<file path="config.mk">
export PLATFORM = asap7
export DESIGN_NAME = seg_serial_tx_flat
export DESIGN_NICKNAME = d
export VERILOG_FILES = /design/src/rtl/seg_serial_tx_if.sv /design/src/rtl/seg_serial_tx.sv /design/src/flat_wrapper.sv
export SDC_FILE = /design/constraint.sdc
export NUM_CORES = 1
export LEC_CHECK = 0
export ABC_AREA = 1
export BUFFER_PORTS_ARGS = -buffer_cell BUFx2_ASAP7_75t_R
export CORE_UTILIZATION = 40
export CORNER = BC
export CTS_CLUSTER_DIAMETER = 30
export DETAILED_ROUTE_END_ITERATION = 8
export PLACE_DENSITY = 0.58
export SLEW_MARGIN = 20
export SYNTH_ARGS = -nofsm -noshare
export SYNTH_HDL_FRONTEND = slang
export SYNTH_HIERARCHICAL = 1
export SYNTH_MINIMUM_KEEP_SIZE = 0
export SYNTH_SLANG_ARGS = --single-unit
</file>
<file path="constraint.sdc">
# times in ps, capacitances in fF
create_clock -name clk -period 240 [get_ports clk]
set_input_delay 48 -clock clk [delete_from_list [all_inputs] [get_ports clk]]
set_output_delay 48 -clock clk [all_outputs]
set_load 2 [all_outputs]
</file>
<file path="src/rtl/seg_serial_tx_if.sv">
// Pin/handshake bundle between the hex display front end and seg_serial_tx.
// master = frame requester (drives digits), slave = serializer (drives chain pins).
interface seg_serial_tx_if;
   logic        start;
   logic        flash;
   logic [31:0] hexs;
   logic [7:0]  les;
   logic [7:0]  points;
   logic        seg_clk;
   logic        seg_clrn;
   logic        seg_sout;
   logic        seg_pen;
   logic        busy;

   modport master (
      output start, flash, hexs, les, points,
      input  seg_clk, seg_clrn, seg_sout, seg_pen, busy
   );

   modport slave (
      input  start, flash, hexs, les, points,
      output seg_clk, seg_clrn, seg_sout, seg_pen, busy
   );
endinterface

</file>
<file path="src/rtl/seg_serial_tx.sv">
// Serializes 8 hex digits into the active-low 64-bit frame of an external
// 7-segment shift-register chain, MSB (digit 7 dp) first.

// One digit lane: hex nibble -> {dp,g,f,e,d,c,b,a}, active low.
module seg_digit_enc (
   input  logic [3:0] hex,
   input  logic       blank,
   input  logic       point,
   output logic [7:0] seg
);
   logic [7:0] glyph;

   always_comb begin
      glyph = 8'hFF;
      unique case (hex)
         4'h0: glyph = 8'hC0;
         4'h1: glyph = 8'hF9;
         4'h2: glyph = 8'hA4;
         4'h3: glyph = 8'hB0;
         4'h4: glyph = 8'h99;
         4'h5: glyph = 8'h92;
         4'h6: glyph = 8'h82;
         4'h7: glyph = 8'hF8;
         4'h8: glyph = 8'h80;
         4'h9: glyph = 8'h90;
         4'hA: glyph = 8'h88;
         4'hB: glyph = 8'h83;
         4'hC: glyph = 8'hC6;
         4'hD: glyph = 8'hA1;
         4'hE: glyph = 8'h86;
         4'hF: glyph = 8'h8E;
         default: glyph = 8'hFF;
      endcase
   end

   // A blinked-off digit goes fully dark, decimal point included.
   assign seg = blank ? 8'hFF : {~point, glyph[6:0]};
endmodule

module seg_serial_tx #(
   parameter int CLK_DIV = 2
) (
   input  logic              clk,
   input  logic              rst_n,
   seg_serial_tx_if.slave    bus
);
   localparam int NUM_LANES = 8;
   localparam int VEC_W     = 8;
   localparam int NBITS     = NUM_LANES * VEC_W;
   localparam int DIV_W     = (CLK_DIV > 1) ? $clog2(CLK_DIV) : 1;
   localparam logic [DIV_W-1:0] DIV_LAST = DIV_W'(CLK_DIV - 1);
   localparam logic [6:0]       BIT_LAST = 7'(NBITS - 1);

   typedef enum logic [2:0] {
      IDLE = 3'd0,
      LOAD = 3'd1,
      LOW  = 3'd2,
      HIGH = 3'd3,
      DONE = 3'd4
   } state_e;

   state_e                              state_q, state_d;
   logic [NBITS-1:0]                    shift_q, shift_d;
   logic [6:0]                          cnt_q, cnt_d;
   logic [DIV_W-1:0]                    div_q, div_d;
   logic                                start_q, start_d;
   logic                                clrn_q, clrn_d;
   logic                                pen_q, pen_d;
   logic                                launch;
   logic                                div_end;
   logic [NUM_LANES-1:0][VEC_W-1:0]     seg_bytes;

   genvar gi;
   generate
      for (gi = 0; gi < NUM_LANES; gi++) begin : g_lane
         seg_digit_enc u_enc (
            .hex   (bus.hexs[4*gi +: 4]),
            .blank (bus.les[gi] & bus.flash),
            .point (bus.points[gi]),
            .seg   (seg_bytes[gi])
         );
      end
   endgenerate

   // clrn_q doubles as the "one sample taken since reset" flag, so a start
   // that is already high when reset lifts cannot look like a rising edge.
   assign launch  = bus.start & ~start_q & clrn_q & (state_q == IDLE);
   assign div_end = (div_q == DIV_LAST);

   always_comb begin
      state_d = state_q;
      shift_d = shift_q;
      cnt_d   = cnt_q;
      div_d   = div_q;
      start_d = bus.start;
      clrn_d  = 1'b1;
      pen_d   = pen_q;

      unique case (state_q)
         IDLE: begin
            if (launch) begin
               state_d = LOAD;
               shift_d = seg_bytes;
               cnt_d   = 7'd0;
               div_d   = '0;
               pen_d   = 1'b0;
            end
         end
         LOAD: begin
            state_d = LOW;
            div_d   = '0;
         end
         LOW: begin
            if (div_end) begin
               state_d = HIGH;
               div_d   = '0;
            end else begin
               div_d = div_q + 1'b1;
            end
         end
         HIGH: begin
            if (div_end) begin
               div_d   = '0;
               shift_d = {shift_q[NBITS-2:0], 1'b0};
               cnt_d   = cnt_q + 7'd1;
               if (cnt_q == BIT_LAST) begin
                  state_d = DONE;
                  pen_d   = 1'b1;
               end else begin
                  state_d = LOW;
               end
            end else begin
               div_d = div_q + 1'b1;
            end
         end
         DONE: begin
            state_d = IDLE;
         end
         default: begin
            state_d = IDLE;
         end
      endcase
   end

   always_ff @(posedge clk or negedge rst_n) begin
      if (!rst_n) begin
         state_q <= IDLE;
         shift_q <= '0;
         cnt_q   <= 7'd0;
         div_q   <= '0;
         start_q <= 1'b0;
         clrn_q  <= 1'b0;
         pen_q   <= 1'b0;
      end else begin
         state_q <= state_d;
         shift_q <= shift_d;
         cnt_q   <= cnt_d;
         div_q   <= div_d;
         start_q <= start_d;
         clrn_q  <= clrn_d;
         pen_q   <= pen_d;
      end
   end

   // Pins decode straight from state flops so an async reset clears them at once.
   assign bus.busy     = (state_q != IDLE);
   assign bus.seg_clk  = (state_q == HIGH);
   assign bus.seg_sout = shift_q[NBITS-1] &
                         ((state_q == LOAD) | (state_q == LOW) | (state_q == HIGH));
   assign bus.seg_pen  = pen_q;
   assign bus.seg_clrn = clrn_q;
endmodule

</file>
<file path="src/flat_wrapper.sv">
// flat-port wrapper written by rule: the top's interface ports become plain ports
module seg_serial_tx_flat 
#(
   parameter int CLK_DIV = 2
)
  (clk, rst_n, bus_start, bus_flash, bus_hexs, bus_les, bus_points, bus_seg_clk, bus_seg_clrn, bus_seg_sout, bus_seg_pen, bus_busy);
  seg_serial_tx_if bus_i ();
  input  logic clk;
  input  logic rst_n;
  input wire logic [$bits(bus_i.start)-1:0] bus_start;
  input wire logic [$bits(bus_i.flash)-1:0] bus_flash;
  input wire logic [$bits(bus_i.hexs)-1:0] bus_hexs;
  input wire logic [$bits(bus_i.les)-1:0] bus_les;
  input wire logic [$bits(bus_i.points)-1:0] bus_points;
  output wire logic [$bits(bus_i.seg_clk)-1:0] bus_seg_clk;
  output wire logic [$bits(bus_i.seg_clrn)-1:0] bus_seg_clrn;
  output wire logic [$bits(bus_i.seg_sout)-1:0] bus_seg_sout;
  output wire logic [$bits(bus_i.seg_pen)-1:0] bus_seg_pen;
  output wire logic [$bits(bus_i.busy)-1:0] bus_busy;
  assign bus_i.start = bus_start;
  assign bus_i.flash = bus_flash;
  assign bus_i.hexs = bus_hexs;
  assign bus_i.les = bus_les;
  assign bus_i.points = bus_points;
  assign bus_seg_clk = bus_i.seg_clk;
  assign bus_seg_clrn = bus_i.seg_clrn;
  assign bus_seg_sout = bus_i.seg_sout;
  assign bus_seg_pen = bus_i.seg_pen;
  assign bus_busy = bus_i.busy;
  seg_serial_tx #(.CLK_DIV(CLK_DIV)) u_core (.clk(clk), .rst_n(rst_n), .bus(bus_i));
endmodule
</file>
==> flow_summary.toml, run 1 <==
[status]
status = "finished clean"

[grt]
grt_pass1_vias = 6706
grt_pass1_wl_mm = 2.97
grt_usage_pct = 6.11
grt_remaining_overflow = 0
grt_max_degree = 79

[setup_path]
crit_path_end_kind = "flip-flop"
timing.rr.start = "u_core/state_q[1]$_DFFE_PN0P_"
startpoint_type = "flip-flop"
critPathKind = "reg2reg"
crit_top_cell = "NAND2x2"
critical_path.top_delay_family = "simple AND/OR/NAND/NOR gates"
crit_arrival_ps = 275
worstPathCellList = "BUFx3, AND2x4, AOI21x1, NAND2x2, BUFx24, NAND2x2, OAI21x1"
critical-path-max-stage-delay_ps = 51
crit_buf_inv = 2
slowest_stage = "DFFASRHQNx1"
path_max_fanout = 50
cp-startpoint = "u_core/state_q[1]$_DFFE_PN0P_"
cp_data_required_time_ps = 281

[placement]
dp.final_hpwl_mm = 1.28
place_congestion = 0.534
io_buffers = 56
dp_cells = 1095
dpl_worst_slack_ps = 32.2

[detailed_routing]
wl_per_cell_um = 1.55
first_pass_iters = 3
via_per_inst = 6.40
drtIter0Drc = 121
vias = 7161
wl_mm = 1.74
ant_nets = 0
drc = 0

[synthesis]
synthCells = 888
syn-cell-area_um2 = 113
ys.flop_type = "DFFASRHQNx1"
syn_avg_cell_area_um2 = 0.127
synth_warnings = 41
synth.distinct_cells = 33
ys_seq_area_share_pct = 26.2
yosys_register_bits = 78
synthArstFlopShare_pct = 100

[die]
fp.dieArea_um2 = 354
rows = 61
initial_utilization_pct = 41.0
core_area_um2 = 276
ios = 57
die_width_um = 18.8
dieHeight_um = 18.8

[clocking]
h-tree-depth = 3
cts_tree = "done"
numCtsBuffers = 9
clock_latency_ps = 48
cts_root_buffer = "BUFx4"
cts.clk_slew.worst_paths_ps = 18
clock_sinks = 78
cts.path.max_buffers = 2

[power_and_ir_drop]
irDropWorstVdd_mv = 2.29
powerDensity_nw_per_um2 = 8170
leakagePower_nw = 66.1

[layout]
seqCellArea_um2 = 29.6
area_growth_pct = 4.59
drive_gt1_share_pct = 24.5
final_cell_mix = "OAI21x1, INVx1, NAND2x1"
fill_cells = 1491
nets = 1045
multi_input_comb_area_um2 = 65.6
mostFrequentLayoutCell = "OAI21x1"
antenna_cells = 0
instances_no_fill = 1119

[min_path]
hold_class = "in2async"

[timing]
rsz0062_at_grt = "true"
worst_pin_slew_ps = 138
maxClockFrequency_mhz = 4270
fin_ws_ps = 5.87
maxSlewHeadroom_pct = 56.8
skew_ps = 2.76
period_share_pct = 97.6
hold_viol = 0
period_needed_ps = 234
slew_violations = 0
setup_viol_count_final = 0

[flow_run]
drv_cap = 0
[what timing repair did]
| item | CTS | global route |
|---|---|---|
| gates resized for setup | 0 | 1 |
| hold buffers | 1 | 0 |
| setup endpoints to repair | 1 | 18 |
| setup buffers | 3 | 5 |
| pin swaps | 0 | 3 |
| hold endpoints to repair | 1 | 0 |
[cells in the mapped netlist, types with 3 or more instances]
library cell | n | area [µm²]
NAND3x1 | 3 | 0.481
AO21x1 | 81 | 7.09
INVx8 | 7 | 1.02
AND2x4 | 8 | 1.17
NOR2x2 | 10 | 1.46
OAI21x1 | 166 | 19.4
INVx2 | 4 | 0.233
NAND2x2 | 58 | 8.46
OA21x2 | 31 | 3.16
BUFx3 | 6 | 0.525
INVx3 | 14 | 1.02
BUFx12f | 22 | 5.77
NOR2x1 | 81 | 7.09
NAND2x1 | 90 | 7.87
BUFx4f | 6 | 0.700
DFFASRHQNx1 | 78 | 29.6
AND2x2 | 12 | 1.05
INVx1 | 107 | 4.68
AOI21x1 | 61 | 7.12
BUFx2 | 7 | 0.510
BUFx6f | 21 | 3.06
[flip-flops by register name, indices dropped and copies added (netlist names)]
name / count
u_core/bus.seg_clrn: 1
u_core/bus.seg_pen: 1
u_core/cnt_q: 7
u_core/div_end: 1
u_core/shift_q: 64
u_core/start_q: 1
u_core/state_q: 3
[logic make-up after synthesis]
logic type | count (synthesis) | share of synthesized area (%)
other | 1 | 0.0387
AO/OA/AOI/OAI | 342 | 32.8
buffers and inverters | 197 | 15.7
AND/OR/NAND/NOR | 268 | 25.0
XOR/XNOR | 2 | 0.284
flip-flops | 78 | 26.2
[layout make-up]
cell class,count,area share [%]
multi-input combinational,612,55.5
sequential,78,25.0
inverter,135,6.14
timing repair buffer,78,5.96
tap,122,3.01
tie,79,2.92
clock buffer,15,1.46
[power by group]
part | switching, mW | leakage, nW | internal (mW) | total, mW
combinational | 0.214 | 56.8 | 0.138 | 0.353
sequential | 0.000628 | 7.94 | 0.276 | 0.277
clock | 0.167 | 1.35 | 0.170 | 0.337
total | 0.382 | 66.1 | 0.585 | 0.966
[routing by layer]
layer | share of wire (%) | global-route usage, % | routed length (µm) | vias to the layer above
M1 | - | - | - | 2955
M3 | 50 | 12.2 | 867 | 193
M6 | 0 | 0 | 0 | 0
M2 | 43 | 14.2 | 748 | 3971
M5 | 2.5 | 1.48 | 44 | 0
M4 | 4.4 | 1.85 | 77 | 42
M7 | 0 | 0 | 0 | -
[through the flow]
step	hold WS, ps	util, %	setup TNS [ps]	power (mW)	instance area (µm²)
floorplan	31.1	-	0	0.624	116
global placement	41.1	42.0	0	0.639	116
detailed placement	41.4	42.0	0	0.639	116
CTS	10.2	42.7	0	0.973	118
global route	7.53	42.9	-3.12	1.00	118
finish	9.78	42.9	0	0.966	118
[path summary, 6_finish.rpt]
check	endpoint	slack, ps	cells after the start
max	u_core/cnt_q[3]$_DFFE_PN0P_	6	7
min	u_core/shift_q[45]$_DFFE_PN0P_	10	2
max reg2reg	u_core/cnt_q[3]$_DFFE_PN0P_	6	7
min reg2reg	u_core/bus.seg_pen$_DFFE_PN0P_	41	1
max in group asynchronous	u_core/shift_q[17]$_DFFE_PN0P_	186	2
min in group clk	u_core/start_q$_DFF_PN0_	12	2
No activity file was read; power rests on OpenSTA's default activity.
==> inputs of run 2 (changes only) <==
CTS_BUF_LIST = BUFx4_ASAP7_75t_R BUFx8_ASAP7_75t_R BUFx16f_ASAP7_75t_R   (was not set)
PLACE_DENSITY = not set   (was 0.58)
PLACE_DENSITY_LB_ADDON = 0.3   (was not set)
==> flow_summary.toml, run 2 (synthesized netlist as in run 1, its figures left out) <==
[status]
status = "finished clean"

[timing]
slew_violations = 0
maxClockFrequency_mhz = 4310
setup_viol_count_final = 0
skew_ps = 2.80
maxSlewHeadroom_pct = 74.2
worst_pin_slew_ps = 82.4
rsz0062_at_grt = "false"
fin_ws_ps = 7.94
period_share_pct = 96.7
period_needed_ps = 232
hold_viol = 0
setup_tns_ps = 0

[layout]
nets = 1042
drive_gt1_share_pct = 24.2
reg_top3 = "u_core/shift_q: 64 flops, u_core/cnt_q: 7 flops, u_core/state_q: 3 flops"
top_register = "u_core/shift_q"
fill_cells = 1464
final_cell_mix = "OAI21x1, INVx1, NAND2x1"
area_growth_pct = 3.91
largest_register_ffs = 64
instances_no_fill = 1116
multi_input_comb_area_um2 = 65.6
seqCellArea_um2 = 29.6
antenna_cells = 0
mostFrequentLayoutCell = "OAI21x1"

[clocking]
clock_latency_ps = 48
cts_root_buffer = "BUFx4"
h-tree-depth = 3
cts.path.max_buffers = 2
numCtsBuffers = 9
clock_sinks = 78
cts_tree = "done"
cts.clk_slew.worst_paths_ps = 19

[die]
ios = 57
fp.dieArea_um2 = 354
initial_utilization_pct = 41.0
rows = 61
die_width_um = 18.8
core_area_um2 = 276
dieHeight_um = 18.8

[power_and_ir_drop]
p_clk_share_pct = 32.0
irDropWorstVdd_mv = 2.41
p_comb_share_pct = 38.1
powerDensity_nw_per_um2 = 7900
power.internal_mw = 0.541
p_switching_mw = 0.387
seqPwrFrac_pct = 29.8
leakagePower_nw = 64.4
swShare_pct = 41.7

[setup_path]
slowest_stage = "DFFASRHQNx1"
rrSetupSlack_ps = 21
critPathKind = "reg2out"
cp_data_required_time_ps = 192
worstPathCellList = "NOR2x2, NAND2x2, INVx3, BUFx2"
critical_path.top_delay_family = "flip-flops"
crit_buf_inv = 2
crit_arrival_ps = 184
crit_path_end_kind = "output port"
path_max_fanout = 17
startpoint_type = "flip-flop"
critical-path-max-stage-delay_ps = 51

[grt]
grt_usage_pct = 6.11
grt_pass1_wl_mm = 2.98
top_usage_layer = "M2"
grt_pass1_vias = 6697
grt_util_m3_pct = 12.2
grt_remaining_overflow = 0
m2_usage_pct = 14.6
grt_max_degree = 42
gr-usage-m4_pct = 1.84

[detailed_routing]
wl_m4_um = 84
wl_per_cell_um = 1.54
via_per_inst = 6.41
ant_nets = 0
wl_mm = 1.72
first_pass_iters = 2
vias = 7153
drc = 0
wl_m2_um = 747
drtIter0Drc = 105
route.m3.wl_um = 852

[placement]
io_buffers = 56
dp_cells = 1095
dpl_worst_slack_ps = 32.6
place_congestion = 0.523
dp.final_hpwl_mm = 1.31

[flow_run]
drv_cap = 0

[min_path]
hold_class = "in2async"
run 2: changes by cell type in the layout (fill, tap and decap cells not counted), sizes merged:
cell  delta
INV      +4
BUF      -7
run 2: power groups by stage:
stage                     Clock (mW)  Combinational, mW  Sequential (mW)
after floorplan                    0              0.339            0.285
after global placement             0              0.355            0.285
after detailed placement           0              0.355            0.285
after CTS                      0.304              0.355            0.276
after global routing           0.316              0.373            0.276
final                          0.297              0.354            0.276
run 2: what timing repair did:
action / CTS / global route
setup buffers: 4 / 0
endpoints found under the setup margin: 1 / 0
resized for setup: 0 / 0
hold buffers: 0 / 2
hold endpoints to repair: 0 / 3
run 2: layout make-up:
class                   instances  area share (%)
clock buffers                  11            1.02
clock inverters                 4           0.236
flip-flops and latches         78            25.2
well taps                     122            3.03
repair buffers                 75            5.56
multi-input cells             612            55.9
inverters                     135            6.17
tie cells                      79            2.94
run 2: metal layers:
| metal | share of wire (%) | vias to the layer above |
|---|---|---|
| M7 | 0 | - |
| M3 | 50 | 196 |
| M1 | - | 2949 |
| M4 | 4.9 | 35 |
| M5 | 2.1 | 0 |
| M2 | 43 | 3973 |
| M6 | 0 | 0 |
run 2: worst paths after layout:
check | endpoint | from | cells after the start
min in group clk | u_core/start_q$_DFF_PN0_ | bus_start | 2
min reg2reg | u_core/bus.seg_pen$_DFFE_PN0P_ | u_core/bus.seg_pen$_DFFE_PN0P_ | 1
max | bus_seg_clk | u_core/state_q[1]$_DFFE_PN0P_ | 4
min | u_core/shift_q[42]$_DFFE_PN0P_ | rst_n | 2
max in group asynchronous | u_core/shift_q[4]$_DFFE_PN0P_ | rst_n | 3
max reg2reg | u_core/shift_q[23]$_DFFE_PN0P_ | u_core/state_q[2]$_DFFE_PN0P_ | 8
run 2: worst register-to-register path: stages (launching register included):
cell and delay (ps):
DFFASRHQNx1 51, BUFx3 20, BUFx3 17, INVx2 10, AOI21x1 14, NAND2x2 21, BUFx6f 32, NAND2x1 31
OAI21x1 8
run 2: stage by stage:
step / hold slack, ps / cell area (µm²) / total power, mW / util (%)
after floorplan: 31.1 / 116 / 0.624 / -
after global placement: 41.7 / 115 / 0.640 / 41.9
after detailed placement: 41.5 / 115 / 0.640 / 41.9
after CTS: 0.0850 / 117 / 0.936 / 42.5
after global routing: 10.4 / 117 / 0.965 / 42.6
final: 12.6 / 117 / 0.928 / 42.6
==> inputs of run 3 (changes only) <==
CORE_UTILIZATION = 35   (was 40)
==> flow_summary.toml, run 3 (synthesized netlist as in run 1, its figures left out) <==
[placement]
place_congestion = 0.543
dp.final_hpwl_mm = 1.34
io_buffers = 56
dp_cells = 1107

[min_path]
hold_class = "in2async"

[timing]
worst_pin_slew_ps = 138
skew_ps = 4.01
maxClockFrequency_mhz = 4390
period_needed_ps = 228
period_share_pct = 94.9
setup_tns_ps = 0
maxSlewHeadroom_pct = 56.9
setup_viol_count_final = 0
hold_viol = 0
rsz0062_at_grt = "false"
slew_violations = 0

[detailed_routing]
drc = 0
first_pass_iters = 3
via_per_inst = 6.33
wl_m4_um = 87
drtIter0Drc = 104
ant_nets = 0
wl_m2_um = 748
vias = 7138
route.m3.wl_um = 897
wl_per_cell_um = 1.57
wl_mm = 1.77

[clocking]
cts.clk_slew.worst_paths_ps = 18
cts_tree = "done"
clock_latency_ps = 49
numCtsBuffers = 9
cts.path.max_buffers = 2
cts_root_buffer = "BUFx4"
clock_sinks = 78
h-tree-depth = 3

[grt]
grt_max_degree = 79
grt_remaining_overflow = 0
grt_pass1_vias = 6704
grt_pass1_wl_mm = 3.02
grt_usage_pct = 5.56

[setup_path]
crit_buf_inv = 2
crit_arrival_ps = 180
worst-path-stages = 4
critical_path.top_delay_family = "flip-flops"
cp-endpoint = "bus_seg_clk"
cp_data_required_time_ps = 192
startpoint_type = "flip-flop"
path_max_fanout = 23
slowest_stage = "DFFASRHQNx1"
crit_path_end_kind = "output port"
timing.rr.start = "u_core/state_q[1]$_DFFE_PN0P_"
rrSetupSlack_ps = 12
critical-path-max-stage-delay_ps = 51
worstPathCellList = "NOR2x2, NAND2x2, INVx6, BUFx2"
rr_worst_depth = 7
cp-startpoint = "u_core/state_q[1]$_DFFE_PN0P_"
critPathKind = "reg2out"
timing.rr.end = "u_core/shift_q[15]$_DFFE_PN0P_"

[layout]
largest_register_ffs = 64
reg_top3 = "u_core/shift_q: 64 flops, u_core/cnt_q: 7 flops, u_core/state_q: 3 flops"
area_growth_pct = 4.48
nets = 1042
antenna_cells = 0
mostFrequentLayoutCell = "OAI21x1"
top_register = "u_core/shift_q"
instances_no_fill = 1127
drive_gt1_share_pct = 24.3
fin_util_pct = 37.0
final_cell_mix = "OAI21x1, INVx1, NAND2x1"

[status]
status = "finished clean"

[die]
dieHeight_um = 20.0
die_width_um = 20.0
ios = 57
fp.dieArea_um2 = 399
initial_utilization_pct = 35.4
rows = 66
core_area_um2 = 319

[power_and_ir_drop]
irDropWorstVdd_mv = 2.73
p_switching_mw = 0.395
swShare_pct = 42.9
seqPwrFrac_pct = 30.0
leakagePower_nw = 65.5
p_comb_share_pct = 38.3
p_clk_share_pct = 31.7
power.internal_mw = 0.526
powerDensity_nw_per_um2 = 7790

[flow_run]
drv_cap = 0
==> run 3: cell count changes in the layout (fill, tap and decap cells not counted) <==
cell	change
BUFx2	-1
INVx2	+2
INVx5	+2
BUFx3	+1
BUFx24	+1
INVx6	+1
INVx3	-3
BUFx6f	-1
BUFx8	-1
==> run 3: cell type report <==
cell class / instances / area [µm²]
well taps: 132 / 3.85
flip-flops and latches: 78 / 29.6
multi-input cells: 612 / 65.6
clock buffers: 10 / 1.02
clock inverters: 6 / 0.452
inverters: 135 / 7.29
tie cells: 79 / 3.46
fillers: 1607 / 201
repair buffers: 75 / 6.84
==> run 3: metal layers <==
layer,vias to the layer above,share of wire (%),track usage [%]
M1,2950,-,-
M2,3940,42,13.1
M3,210,51,11.3
M4,38,4.9,1.47
M5,0,2.1,1.20
M6,0,0,0
M7,-,0,0
==> run 3: worst min-delay path by stage <==
stage                                           to  slack (ps)  cells after the start
global placement    u_core/bus.seg_pen$_DFFE_PN0P_          38                      1
floorplan            u_core/bus.seg_clrn$_DFF_PN0_          31                      0
CTS                       u_core/start_q$_DFF_PN0_          11                      2
global route              u_core/start_q$_DFF_PN0_           9                      2
detailed placement  u_core/bus.seg_pen$_DFFE_PN0P_          39                      1
finish               u_core/shift_q[4]$_DFFE_PN0P_          12                      2
==> run 3: metrics by stage <==
stage	power [mW]	hold slack, ps	cell area (µm²)	setup slack (ps)
finish	0.920	12.3	118	12.2
global route	0.963	9.34	118	1.42
CTS	0.933	11.0	118	1.34
detailed placement	0.639	38.7	116	30.8
global placement	0.639	38.3	116	28.4
floorplan	0.624	31.1	116	57.1
==> run 3: what timing repair did <==
item,in CTS,in global routing
setup endpoints to repair,1,1
hold buffers,1,0
gates resized for setup,0,3
setup buffers,3,0
endpoints found under the hold margin,1,0
==> run 3: worst reg2reg max path, stage delays in order, from the launching register on <==
cell and delay, ps:
DFFASRHQNx1 52, BUFx3 22, AND2x4 18, AO21x2 22, NAND2x2 23, BUFx24 30, NAND2x1 39, OAI21x1 8
==> run 3: power groups by stage <==
stage / sequential (mW) / combinational (mW) / clock, mW
final: 0.276 / 0.353 / 0.292
after global routing: 0.276 / 0.372 / 0.316
after CTS: 0.276 / 0.355 / 0.301
after detailed placement: 0.285 / 0.354 / 0
after global placement: 0.285 / 0.355 / 0
after floorplan: 0.285 / 0.339 / 0
